**config.mk**
```make
export PLATFORM = ihp-sg13g2
export DESIGN_NAME = grid_game_engine
export DESIGN_NICKNAME = d
export VERILOG_FILES = /design/src/rtl/grid_game_engine.sv
export SDC_FILE = /design/constraint.sdc
export NUM_CORES = 1
export LEC_CHECK = 0
export BUFFER_PORTS_ARGS = -buffer_cell sg13g2_buf_2
export CAP_MARGIN = 15
export CORE_MARGIN = 22
export CORE_UTILIZATION = 60
export DETAILED_ROUTE_END_ITERATION = 6
export PLACE_DENSITY = 0.82
export REMOVE_ABC_BUFFERS = 1
export SLEW_MARGIN = 25
export SYNTH_ARGS = -nofsm -noshare
export SYNTH_HDL_FRONTEND = slang
export SYNTH_SLANG_ARGS = --single-unit
```
**constraint.sdc**
```tcl
create_clock -name clk -period 3.05 [get_ports clk]
set_clock_uncertainty 0.1 [all_clocks]
set_input_delay 0.1525 -clock clk [delete_from_list [all_inputs] [get_ports clk]]
set_output_delay 0.1525 -clock clk [all_outputs]
set_load 0.05 [all_outputs]
```
**src/rtl/grid_game_engine.sv**
```systemverilog
// -----------------------------------------------------------------------------
// grid_game_engine
//
// Two-player N x N "k in a row" game core (tic-tac-toe and bigger variants).
// Holds the board, the cursor, the side to move, a per-turn timer and the
// two win counters. After every placement a small sequential scanner walks
// the four line directions out from the new mark, one neighbour per cycle,
// and decides between WIN, DRAW or handing the move to the other side.
//
// Ports
//   clk        system clock, all state changes on the rising edge
//   rst        asynchronous active-low reset
//   btn_next   pulse: advance the cursor (PLAY only)
//   btn_sel    pulse: place the current player's mark at the cursor
//   new_game   pulse: clear the board, keep the scores
//   tick_1s    pulse: one-second tick for the turn timer
//   rd_addr    renderer cell index (row*N+col)
//   rd_data    registered cell contents at rd_addr: 00 empty, 01 X, 10 O
//   cursor     current cursor cell index
//   player     side to move: 0 = X, 1 = O
//   state      00 PLAY, 01 CHECK, 10 WIN, 11 DRAW
//   winner     01 X, 10 O, 00 none
//   illegal    one-cycle pulse: btn_sel on an occupied cell
//   timeout    one-cycle pulse: the turn expired
//   score_x/o  saturating win counters
// -----------------------------------------------------------------------------
module grid_game_engine #(
   parameter int  N         = 3,
   parameter int  WIN_LEN   = 3,
   parameter int  TURN_SECS = 10,
   localparam int AW        = $clog2(N*N)
) (
   input  logic          clk,
   input  logic          rst,
   input  logic          btn_next,
   input  logic          btn_sel,
   input  logic          new_game,
   input  logic          tick_1s,
   input  logic [AW-1:0] rd_addr,
   output logic [1:0]    rd_data,
   output logic [AW-1:0] cursor,
   output logic          player,
   output logic [1:0]    state,
   output logic [1:0]    winner,
   output logic          illegal,
   output logic          timeout,
   output logic [7:0]    score_x,
   output logic [7:0]    score_o
);

   localparam int NN = N * N;
   localparam int PW = $clog2(NN + 1);

   localparam logic signed [4:0] N_S  = 5'(N);
   localparam logic [3:0]        WL   = 4'(WIN_LEN);
   localparam logic [7:0]        TS   = 8'(TURN_SECS);
   localparam logic [PW-1:0]     FULL = PW'(NN);
   localparam logic [AW-1:0]     LAST = AW'(NN - 1);

   localparam logic [1:0] S_PLAY  = 2'b00;
   localparam logic [1:0] S_CHECK = 2'b01;
   localparam logic [1:0] S_WIN   = 2'b10;
   localparam logic [1:0] S_DRAW  = 2'b11;

   logic [1:0]        cells [NN];
   logic [7:0]        timer;
   logic [PW-1:0]     placed;

   // Scanner state: origin of the scan, current probe, direction, which
   // half of the line is being walked and the run length found so far.
   logic signed [4:0] base_r, base_c;
   logic signed [4:0] probe_r, probe_c;
   logic [1:0]        dir;
   logic              back;
   logic [3:0]        run;

   logic [1:0]        mark;
   logic signed [4:0] dr, dc, nr, nc;
   logic signed [4:0] cur_row, cur_col;
   logic              in_bounds, hit, rd_ok;
   logic [AW-1:0]     nb_idx, rd_idx;

   // NOTE: every variable driven here gets a default first, so no path
   // through the block can leave a value held and infer a latch.
   always_comb begin
      mark    = player ? 2'b10 : 2'b01;
      cur_row = 5'(int'(cursor) / N);
      cur_col = 5'(int'(cursor) % N);

      dr = 5'sd0;
      dc = 5'sd1;
      case (dir)
         2'd0:    begin dr = 5'sd0; dc = 5'sd1;  end  // horizontal
         2'd1:    begin dr = 5'sd1; dc = 5'sd0;  end  // vertical
         2'd2:    begin dr = 5'sd1; dc = 5'sd1;  end  // main diagonal
         default: begin dr = 5'sd1; dc = -5'sd1; end  // anti-diagonal
      endcase

      if (back) begin
         nr = probe_r - dr;
         nc = probe_c - dc;
      end else begin
         nr = probe_r + dr;
         nc = probe_c + dc;
      end

      in_bounds = (nr >= 5'sd0) && (nr < N_S) && (nc >= 5'sd0) && (nc < N_S);
      nb_idx    = in_bounds ? AW'(int'(nr) * N + int'(nc)) : '0;
      hit       = in_bounds && (cells[nb_idx] == mark);

      // Out-of-range renderer addresses read as empty without indexing
      // past the end of the board.
      rd_ok  = int'(rd_addr) < NN;
      rd_idx = rd_ok ? rd_addr : '0;
   end

   // NOTE: sequential state uses non-blocking assignments only, so every
   // register samples the pre-edge values regardless of statement order.
   always_ff @(posedge clk or negedge rst) begin
      if (!rst) begin
         // NOTE: the board is cleared on reset because the renderer and the
         // draw detection both rely on every cell starting empty.
         for (int i = 0; i < NN; i++) cells[i] <= 2'b00;
         rd_data <= 2'b00;
         cursor  <= '0;
         player  <= 1'b0;
         state   <= S_PLAY;
         winner  <= 2'b00;
         illegal <= 1'b0;
         timeout <= 1'b0;
         score_x <= 8'd0;
         score_o <= 8'd0;
         timer   <= 8'd0;
         placed  <= '0;
         base_r  <= 5'sd0;
         base_c  <= 5'sd0;
         probe_r <= 5'sd0;
         probe_c <= 5'sd0;
         dir     <= 2'd0;
         back    <= 1'b0;
         run     <= 4'd1;
      end else begin
         illegal <= 1'b0;
         timeout <= 1'b0;
         rd_data <= rd_ok ? cells[rd_idx] : 2'b00;

         if (new_game) begin
            for (int i = 0; i < NN; i++) cells[i] <= 2'b00;
            cursor <= '0;
            timer  <= 8'd0;
            winner <= 2'b00;
            player <= 1'b0;
            placed <= '0;
            state  <= S_PLAY;
         end else begin
            case (state)
               S_PLAY: begin
                  if (btn_sel && cells[cursor] == 2'b00) begin
                     // A valid placement also wins over a coincident timer
                     // expiry: the timer simply restarts.
                     cells[cursor] <= mark;
                     placed        <= placed + 1'b1;
                     timer         <= 8'd0;
                     base_r        <= cur_row;
                     base_c        <= cur_col;
                     probe_r       <= cur_row;
                     probe_c       <= cur_col;
                     dir           <= 2'd0;
                     back          <= 1'b0;
                     run           <= 4'd1;
                     state         <= S_CHECK;
                  end else begin
                     if (btn_sel) begin
                        illegal <= 1'b1;
                     end else if (btn_next) begin
                        cursor <= (cursor == LAST) ? '0 : cursor + 1'b1;
                     end
                     if (TURN_SECS > 0 && tick_1s) begin
                        if (timer + 8'd1 == TS) begin
                           timeout <= 1'b1;
                           player  <= ~player;
                           timer   <= 8'd0;
                        end else begin
                           timer <= timer + 8'd1;
                        end
                     end
                  end
               end

               S_CHECK: begin
                  if (hit) begin
                     if (run + 4'd1 >= WL) begin
                        state  <= S_WIN;
                        winner <= mark;
                        if (!player) begin
                           if (score_x != 8'hFF) score_x <= score_x + 8'd1;
                        end else begin
                           if (score_o != 8'hFF) score_o <= score_o + 8'd1;
                        end
                     end else begin
                        run     <= run + 4'd1;
                        probe_r <= nr;
                        probe_c <= nc;
                     end
                  end else if (!back) begin
                     // Forward half ended: walk the opposite way from the origin.
                     back    <= 1'b1;
                     probe_r <= base_r;
                     probe_c <= base_c;
                  end else if (dir == 2'd3) begin
                     if (placed == FULL) begin
                        state <= S_DRAW;
                     end else begin
                        state  <= S_PLAY;
                        player <= ~player;
                     end
                  end else begin
                     dir     <= dir + 2'd1;
                     back    <= 1'b0;
                     run     <= 4'd1;
                     probe_r <= base_r;
                     probe_c <= base_c;
                  end
               end

               default: ;  // WIN and DRAW hold until new_game
            endcase
         end
      end
   end

endmodule

```
After elaboration in Yosys (flattened, before gate mapping)
Cells that the tools add are included.
{ "totals": {"output_inout_bits": 29, "regBits": 86, "in_bits": 10} }
{ "op_classes": {"order_cmp": 10, "n_reduce_logical": 32, "n_div": 2, "bitwise_logic": 5, "n_addsub": 12, "eq_ne": 31, "n_mul": 1, "muxes": 95} }
{ "op_table": {"columns": ["cell", "n"], "rows": [
  ["two-way mux 4 bit", 16],
  ["two-way mux 5 bit", 12],
  ["two-way mux 18 bit", 3],
  ["two-way mux 2 bit", 24],
  ["two-way mux 8 bit", 5],
  ["inequality test 3 bit, second input constant", 11],
  ["divider 5 x 3 -> 32 bit, second input constant", 1],
  ["modulo 5 x 3 -> 32 bit, second input constant", 1],
  ["case mux 5 bit (2 select lines)", 3],
  ["adder 8 x 1 -> 8 bit, second input constant", 3],
  ["binary-select mux 2 bit (select 4 bit)", 3],
  ["AND reduction 6 bit", 4],
  ["two-way mux 1 bit", 22],
  ["bitwise mux 18 bit", 1],
  ["inequality test 4 bit, second input constant", 4],
  ["inequality test 8 bit, second input constant", 2],
  ["greater-or-equal comparator 5 bit, second input constant", 3],
  ["NOT 4 -> 5 bit", 3],
  ["nonzero test 2 bit", 7],
  ["adder 4 x 1 -> 4 bit, second input constant", 3],
  ["adder 5 bit", 2],
  ["greater-or-equal comparator 5 x 1 -> 1 bit, second input constant", 2],
  ["< comparator 5 x 3 -> 1 bit, second input constant", 2],
  ["inequality test 2 bit, second input constant", 5],
  ["27 further kinds", 46]
]} }

Depth between registers and ports, before layout
Gate-level depths: netlist (run 1).
{ "depth": {"depth_word": 18, "depth_mapped": 18, "depth_no_buf": 13} }

Worst setup path after synthesis (run 1)
OpenSTA, ideal clock, no wires.
{ "synth_timing": {"kind": "flip-flop to flip-flop", "start": "register probe_r[1]", "end": "register score_o[2]", "required_ps": 2821, "setup_slack_ps": 568, "n_path_buf": 5, "synth_period_minus_slack_ps": 2482, "setup_time_ps": 129, "arrival_time_ps": 2253, "stages_incl_launch_ff": 19, "cell_sequence": "dfrbpq_1 buf_4 nand2b_1 a221oi_1 or3_1 buf_2 a21o_1 a221oi_1 buf_2 nor2_1 mux2_1 a221oi_1 nand2b_1 a221oi_1 nand3_1 buf_2 buf_8 nor4_2 xor2_1"} }
{ "synth_between": {"elab_chain_len": 14, "elab_cells_between_ends": 18} }
{ "synth_lines": {"columns": ["item", "line", "text"], "rows": [
  ["start, declared", "72", "logic signed [4:0] probe_r, probe_c;"],
  ["start signal, assigned", "166", "probe_r <= cur_row;"],
  ["start signal, assigned", "202", "probe_r <= nr;"],
  ["start signal, assigned", "208", "probe_r <= base_r;"],
  ["adder 5 bit or subtractor 5 bit (tied branches)", "103, 100", null],
  ["two-way mux 5 bit (*)", "99", "if (back) begin"],
  ["parallel branches: the longest is 10 deep, another holds multiplier 5 x 3 -> 4 bit", null, null],
  ["logical AND 1 bit (*)", "109", "hit = in_bounds && (cells[nb_idx] == mark);"],
  ["AND reduction 6 bit (no source line) (*)", null, null],
  ["end signal, assigned", "198", "if (score_o != 8'hFF) score_o <= score_o + 8'd1;"],
  ["end, declared", "48", "output logic [7:0] score_o"]
]} }
Mark *: on every way between the ends. The select of a mux whose other input is x is not followed.
A chain may end at the register's enable or synchronous reset.

Worst setup path after layout (run 1)
{ "layout_timing": {"start": "register dir[1]", "end": "register probe_r[2]"} }
{ "layout_between": {"elab_chain_len": 17, "elab_cells_between_ends": 35} }
{ "layout_lines": {"columns": ["item", "line", "text"], "rows": [
  ["start, declared", "73", "logic [1:0] dir;"],
  ["start signal, assigned", "218", "dir <= dir + 2'd1;"],
  ["parallel branches: the longest is 17 deep, another holds adder 5 bit", null, null]
]} }
Parallel ways; which one is timed is not known. The select of a mux whose other input is x is not followed.

==> results of run 1 <==
## kinds of logic (layout without fill, tap and decap cells)
group / count (synthesis) / after routing / synth area share (%)
AO/OA/AOI/OAI: 124 / 124 / 13.5
XOR/XNOR: 30 / 30 / 4.85
buffers and inverters: 70 / 160 / 6.26
flip-flops: 76 / 76 / 41.5
multiplexers: 20 / 20 / 4.93
AND/OR/NAND/NOR: 279 / 279 / 29.0
## registers in the layout, summed over array words and instances (netlist names), 2 cells and up
| signal | flops |
|---|---|
| timer | 8 |
| probe_c | 2 |
| dir | 2 |
| score_x | 8 |
| winner | 2 |
| state | 2 |
| cursor | 4 |
| placed | 4 |
| base_c | 2 |
| probe_r | 3 |
| score_o | 8 |
| rd_data | 2 |
| run | 4 |
| cells | 18 |
| base_r | 3 |
## worst min path at each step
| stage | start | end | cells after the start |
|---|---|---|---|
| floorplan | new_game | cells[17] | 1 |
| detailed placement | score_x[4] | score_x[4] | 1 |
| global placement | run[3] | run[3] | 1 |
| global route | btn_next | cursor[0] | 5 |
| finish | btn_next | cursor[0] | 5 |
| CTS | btn_next | cursor[0] | 5 |
## timing repair
| action | CTS | global route |
|---|---|---|
| hold endpoints to repair | 12 | 0 |
| hold buffers | 9 | 0 |
| setup buffers | 0 | 9 |
| endpoints found under the setup margin | 0 | 29 |
| gates resized for setup | 0 | 7 |
## where the power goes
part	switching (mW)	internal, mW	total (mW)
clock	0.260	0.399	0.659
sequential	0.0834	1.49	1.58
combinational	0.966	0.755	1.72
## per-stage QoR
stage               hold slack (ns)  instances  setup TNS, ns  worst slack [ns]  util, %
floorplan                     0.105        553         -21.87            -0.965        -
global placement              0.175        650              0             0.182     63.3
detailed placement            0.179        650              0            0.0686     63.3
CTS                          0.0262        680              0            0.0459     67.1
global route                 0.0236        689          -1.20           -0.0866     67.7
finish                       0.0365        689              0            0.0580     67.7
## placed cells by master (no fill, tap or decap), types with 9 or more instances in the layout
cell type | Yosys | final
dfrbpq_1 | 76 | 76
nor2_1 | 72 | 71
a21oi_1 | 61 | 61
buf_1 | 28 | 57
buf_2 | 11 | 46
o21ai_1 | 40 | 40
nand2_1 | 38 | 38
nor3_1 | 29 | 29
inv_1 | 24 | 27
nand3_1 | 25 | 25
nand2b_1 | 25 | 25
and2_1 | 20 | 20
xnor2_1 | 17 | 17
mux2_1 | 16 | 16
buf_8 | 3 | 16
nor2b_1 | 14 | 14
xor2_1 | 13 | 13
nor4_2 | 10 | 10
nor4_1 | 9 | 9
dlygate4sd3_1 | 0 | 9
## routing by layer
layer / GRT usage, % / wire length [µm]
Metal3: 11.6 / 7060
Metal4: 0.0811 / 818
Metal2: 22.6 / 9470
Metal5: 0 / 36
## critical path: stages, from the launching register on
cell and delay (ns):
dfrbpq_1 0.25, buf_2 0.15, or3_1 0.14, a21oi_1 0.09
o21ai_1 0.22, nand3_1 0.21, a221oi_1 0.19, buf_2 0.14
nor4_1 0.06, nor4_1 0.19, a221oi_1 0.14, nand2b_1 0.11
a221oi_1 0.20, buf_2 0.15, buf_2 0.12, buf_1 0.13
nand3b_1 0.10, o21ai_1 0.07, mux2_1 0.12
## cell type report
type | instances | area share (%)
multi-input cells | 453 | 47.0
flip-flops and latches | 76 | 37.3
repair buffers | 115 | 10.2
clock buffers | 17 | 3.92
inverters | 24 | 1.33
clock inverters | 4 | 0.218
==> out/metrics.yaml, run 1 <==
sta:
  timing.final.crit_period_ns: 2.99
  fmaxAchievable_ghz: 0.334
  relSlewSlack_pct: 81.9
  tightest_slew_ns: 0.453
  setup_viol: 0
  hold_viol: 0
  period_share_pct: 98.1
  slew_violations: 0
  drv_fanout: 1
yosys:
  synth.avg_cell_area_um2: 15.0
  yosysTopAreaCell: "dfrbpq_1"
  yosysSeqAreaShare_pct: 41.5
  synth_cells: 599
  synthDistinctLibCells: 34
  synth_flop_cell: "dfrbpq_1"
  syn-cell-area_mm2: 0.00898
  yosysMostFrequentCell: "dfrbpq_1"
  yosys.area.top_type_share_pct: 41.5
  synth_common_cells: "dfrbpq_1 (76), nor2_1 (72), a21oi_1 (61), o21ai_1 (40), nand2_1 (38)"
  yosysWarnings: 1
  synthTopCellsByArea: "dfrbpq_1 (41%), a21oi_1 (6.2%), nor2_1 (5.8%), o21ai_1 (4.0%), mux2_1 (3.2%)"
  synth_seq_cells: 76
cells_and_area:
  multiInputGateArea_mm2: 0.00470
  fin_nets: 697
  antenna_cells: 0
  drive_above_1_share_pct: 11.8
  filler_cell_count: 709
  area_delta_synth_final_pct: 11.2
  regArea_mm2: 0.00372
  final_cell_area_mm2: 0.00999
pwr:
  p_leak_nw: 353
  power_mw: 3.96
  ir_drop_v: 0.0207
  powerDensity_mw_per_mm2: 396
clock_network:
  cts_made_buffers: 17
  cts_tree: "done"
  root_buffer: "buf_4"
  htree_levels: 4
  clockBufferDepth: 2
  clkSinkCount: 76
  insertion_delay_ns: 0.34
  clkTransAtPathRegs_ns: 0.03
placement:
  place_congestion: 0.518
  hpwl_um: 13200
  place_area_mm2: 0.00933
  io_buffers: 38
critical_path:
  r2r-start: "dir[1]"
  r2r-end: "probe_r[2]"
  cp-start-kind: "register"
  reg2reg_depth: 18
  reg2reg_slack_ns: 0.06
  end_kind: "register"
  startpoint: "dir[1]"
  worstPathArrival_ns: 3.10
  crit_required_ns: 3.16
  path_max_fanout: 8
  endpoint: "probe_r[2]"
  worstSetupPathType: "reg -> reg"
floorplan:
  rows: 32
  taps: 0
  die_h_um: 166
  die_x_um: 166
  fp.dieArea_mm2: 0.0277
  start_util_pct: 60.9
  io_pins: 39
  core_mm2: 0.0147
min_path:
  min_path_type: "in -> reg"
global_route:
  antenna_found_initial: 0
  grt_pass1_wl_um: 27300
  track_usage_pct: 8.23
  grt-ovfl-total: 0
  grt_max_degree: 17
  first_global_vias: 4317
route:
  vias_per_cell: 6.80
  remaining_drc_errors: 0
  ant_nets: 0
  num_vias: 4687
  drt-total-wl_um: 17400
  first_iter_violations: 390
  avgRoutedWirePerCell_um: 25.2
  drt_first_pass_iters: 5
job:
  cap_viol_max_count: 0
outcome:
  status: "complete, but fails checks"
  violations: "max-fanout violations"
Note: power is estimated with default switching activity, not from simulation.
==> run 2, diff against run 1 <==
Settings changed: RECOVER_POWER set to 50.
==> run 2 against run 1 <==
Effect of this change: the run still ends with max-fanout violations unresolved; hold slack is essentially flat; power shrank 0.17%; first-iteration DRC count shrank 16%; utilization shrank 0.34 points; non-clock buffer count is the same; combinational power is essentially flat; global-route usage is the same; sequential share of layout area grew 0.19 points; sequential power is essentially flat; critical endpoint unchanged; largest cell class unchanged; largest power group unchanged; highest routed layer unchanged.
==> out/metrics.yaml, run 2 (synthesized netlist as in run 1, its figures left out) <==
outcome:
  status: "complete, but fails checks"
  violations: "max-fanout violations"
global_route:
  first_global_vias: 4317
  grtUsagemetal3_pct: 11.6
  grt_max_degree: 17
  use_metal4_pct: 0.0811
  grt_pass1_wl_um: 27300
  antenna_found_initial: 0
  grt-ovfl-total: 0
  track_usage_pct: 8.23
  metal2_usage_pct: 22.6
  busiest_layer: "Metal2"
clock_network:
  root_buffer: "buf_4"
  clkSinkCount: 76
  clockBufferDepth: 2
  clkTransAtPathRegs_ns: 0.03
  cts_tree: "done"
  htree_levels: 4
  insertion_delay_ns: 0.34
  cts_made_buffers: 17
floorplan:
  fp.dieArea_mm2: 0.0277
  start_util_pct: 60.9
  io_pins: 39
  die_h_um: 166
  taps: 0
  core_mm2: 0.0147
  die_x_um: 166
  rows: 32
job:
  cap_viol_max_count: 0
route:
  drt_first_pass_iters: 4
  vias_per_cell: 6.79
  avgRoutedWirePerCell_um: 25.2
  first_iter_violations: 326
  ant_nets: 0
  drt-total-wl_um: 17400
  remaining_drc_errors: 0
  num_vias: 4677
cells_and_area:
  fin_util_pct: 67.4
  fin_nets: 697
  largest_register_ffs: 18
  area_delta_synth_final_pct: 10.7
  mostFrequentLayoutCell: "buf_1"
  drive_above_1_share_pct: 7.69
  largest-register: "cells"
  final_cell_area_mm2: 0.00994
  final_cell_mix: "buf_1 (85), dfrbpq_1 (76), nor2_1 (71)"
  antenna_cells: 0
min_path:
  min_path_type: "in -> reg"
  whs_path_depth: 5
critical_path:
  worstPathArrival_ns: 3.11
  crit_required_ns: 3.16
  path_max_fanout: 8
  end_kind: "register"
  worstSetupPathType: "reg -> reg"
  reg2reg_depth: 18
  cp-start-kind: "register"
sta:
  drv_fanout: 1
  relSlewSlack_pct: 81.8
  slew_violations: 0
  finalWorstSetupSlack_ns: 0.0533
  period_share_pct: 98.3
  setup_viol: 0
  timing.final.crit_period_ns: 3.00
  hold_viol: 0
  tightest_slew_ns: 0.456
  fmaxAchievable_ghz: 0.334
pwr:
  p_leak_nw: 353
  powerDensity_mw_per_mm2: 398
  ir_drop_v: 0.0205
placement:
  place_congestion: 0.518
  io_buffers: 38
  hpwl_um: 13200
  dp_slack_ns: 0.0686
  place_area_mm2: 0.00933
==> run 2: report_power, final <==
part / internal, mW / switching, mW
clock network: 0.399 / 0.262
logic: 0.749 / 0.966
registers: 1.49 / 0.0820
total: 2.64 / 1.31
==> run 2: area by class of cell <==
class                   instances  area (µm²)
clock buffers                  17         392
clock inverters                 4        21.8
fillers                       719        4810
inverters                      24         132
multi-input cells             453        4700
flip-flops and latches         76        3720
repair buffers                115         971
==> run 2: stage by stage <==
stage	std cells	hold slack, ns	TNS [ns]	power (mW)
after floorplan	553	0.105	-21.87	2.75
after CTS	680	0.0262	0	3.83
after global routing	689	0.0236	-1.20	4.14
after global placement	650	0.175	0	3.10
final	689	0.0365	0	3.95
after detailed placement	650	0.179	0	3.16
==> run 2: critical path, stage by stage, from the launching register on <==
cell and delay [ns]:
dfrbpq_1 0.25, buf_2 0.15, or3_1 0.14, a21oi_1 0.09
o21ai_1 0.22, nand3_1 0.21, a221oi_1 0.19, buf_2 0.13
nor4_1 0.06, nor4_1 0.19, a221oi_1 0.14, nand2b_1 0.11
a221oi_1 0.21, buf_2 0.15, buf_2 0.12, buf_1 0.13
nand3b_1 0.10, o21ai_1 0.07, mux2_1 0.12
==> run 2: worst paths after layout <==
kind | startpoint | endpoint | slack [ns]
setup reg to reg | dir[1] | probe_r[2] | 0.05
hold reg to reg | score_x[4] | score_x[4] | 0.19
hold / removal | btn_next | cursor[0] | 0.04
setup / recovery | dir[1] | probe_r[2] | 0.05
max in group asynchronous | rst | cells[0] | 1.70
min in group asynchronous | rst | score_o[5] | 0.39
==> run 2: layer usage <==
layer	wire [µm]	up-vias
Metal5	14	-
Metal4	720	6
Metal2	9550	2192
Metal3	7100	159
Metal1	-	2320
==> run 2: repair_timing <==
item	4_1_cts	5_1_grt
setup buffers	0	9
gates resized for setup	0	7
setup endpoints to repair	0	29
hold buffers	9	0
hold endpoints to repair	12	0
==> run 3, diff against run 2 <==
Settings changed: CORE_UTILIZATION 60 to 62, CTS_BUF_LIST set to sg13g2_buf_8, PLACE_DENSITY 0.82 to 0.84.
==> run 3 against run 2 <==
Effect of this change: the run still ends with max-fanout violations unresolved; sequential share of layout area grew 0.071 points; sequential cell count is the same; worst setup slack improved by 0.087 ns; clock power increased by 0.8%; critical endpoint is now score_o[2].
==> out/metrics.yaml, run 3 (synthesized netlist as in run 1, its figures left out) <==
sta:
  hold_viol: 0
  period_share_pct: 95.4
  slew_violations: 0
  drv_fanout: 1
  tightest_slew_ns: 0.498
  holdWs_ns: 0.0579
  setup_viol: 0
  relSlewSlack_pct: 80.1
  finalWorstSetupSlack_ns: 0.140
  fmaxAchievable_ghz: 0.344
  tns_ns: 0
  timing.final.crit_period_ns: 2.91
floorplan:
  fp.dieArea_mm2: 0.0270
  rows: 31
  die_x_um: 164
  die_h_um: 164
  start_util_pct: 63.9
  io_pins: 39
  core_mm2: 0.0141
  taps: 0
cells_and_area:
  fin_util_pct: 70.6
  largest-register: "cells"
  mostFrequentLayoutCell: "buf_1"
  antenna_cells: 0
  fin_nets: 697
  filler_cell_count: 655
  area_delta_synth_final_pct: 10.6
  final_cell_area_mm2: 0.00993
  fin_cells: 689
  largest_register_ffs: 18
  final_cell_mix: "buf_1 (87), dfrbpq_1 (74), nor2_1 (72)"
  drive_above_1_share_pct: 9.00
clock_network:
  cts_made_buffers: 17
  clkTransAtPathRegs_ns: 0.03
  cts_tree: "done"
  htree_levels: 4
  clockBufferDepth: 2
  root_buffer: "buf_8"
  insertion_delay_ns: 0.23
  clkSinkCount: 76
critical_path:
  worstPathArrival_ns: 2.91
  worstSetupPathType: "reg -> reg"
  reg2reg_slack_ns: 0.14
  r2r-start: "dir[1]"
  end_kind: "register"
  crit_required_ns: 3.05
  cp-start-kind: "register"
  startpoint: "dir[1]"
  path_max_fanout: 8
placement:
  io_buffers: 38
  place_area_mm2: 0.00928
  dp_slack_ns: -0.127
  place_congestion: 0.520
  dp.cells: 644
  hpwl_um: 12800
global_route:
  track_usage_pct: 8.40
  grt_max_degree: 17
  grt_pass1_wl_um: 26500
  grt-ovfl-total: 0
  antenna_found_initial: 0
  first_global_vias: 4406
outcome:
  violations: "max-fanout violations"
  status: "complete, but fails checks"
pwr:
  power_mw: 3.99
  powerDensity_mw_per_mm2: 402
  p_leak_nw: 316
  ir_drop_v: 0.0156
route:
  ant_nets: 0
  first_iter_violations: 290
  routed-wl-metal4_um: 1220
  wl_metal2_um: 8710
  remaining_drc_errors: 0
  avgRoutedWirePerCell_um: 24.8
  wl_metal3_um: 7150
  num_vias: 4691
  vias_per_cell: 6.81
  drt_first_pass_iters: 5
  drt-total-wl_um: 17100
min_path:
  min_path_type: "in -> reg"
  hp-start: "tick_1s"
job:
  cap_viol_max_count: 0
## run 3: cell count changes in the layout (fill, tap and decap cells not counted), sizes merged
cell         delta
dlygate4sd3     -7
buf             +7
## run 3: what timing repair did
item                                    4_1_cts  5_1_grt
hold buffers                                  2        0
setup buffers                                 5       17
endpoints found under the setup margin       21       33
pin swaps                                     2       12
gates resized for setup                       0        8
endpoints found under the hold margin         3        0
## run 3: report_power, final
group / total [mW] / switching [mW] / internal [mW]
sequential: 1.58 / 0.0835 / 1.50
clock: 0.666 / 0.258 / 0.409
combinational: 1.74 / 0.981 / 0.763
## run 3: final timing paths
check | cells after the start | to
max in group asynchronous | 4 | back
max reg2reg | 18 | score_o[2]
min in group asynchronous | 1 | timer[7]
max | 18 | score_o[2]
min reg2reg | 1 | run[3]
min | 3 | timer[0]
## run 3: critical path, cell delays in order, from the launching register on
cell	delay, ns
dfrbpq_2	0.24
buf_1	0.12
or3_1	0.14
a21oi_2	0.09
o21ai_1	0.14
buf_2	0.13
nand3_1	0.14
a221oi_1	0.17
buf_2	0.13
nor4_1	0.06
nor4_1	0.17
a221oi_1	0.13
nand2b_1	0.11
a221oi_1	0.22
nand3_1	0.12
buf_2	0.14
buf_2	0.14
nor4_2	0.17
xor2_1	0.13
## run 3: cell type report
cell class	count	area [µm²]	area share, %
Multi-Input combinational cell	453	4730	47.7
Clock inverter	4	21.8	0.219
Timing Repair Buffer	115	916	9.23
Inverter	24	131	1.32
Sequential cell	76	3730	37.5
Clock buffer	17	401	4.04
## run 3: layer usage
layer | vias up | global-route usage [%] | part of all wire, %
Metal4 | 2 | 0.172 | 7.1
Metal5 | - | 0 | 0
Metal2 | 2149 | 22.1 | 51
Metal1 | 2319 | - | -
Metal3 | 221 | 12.5 | 42
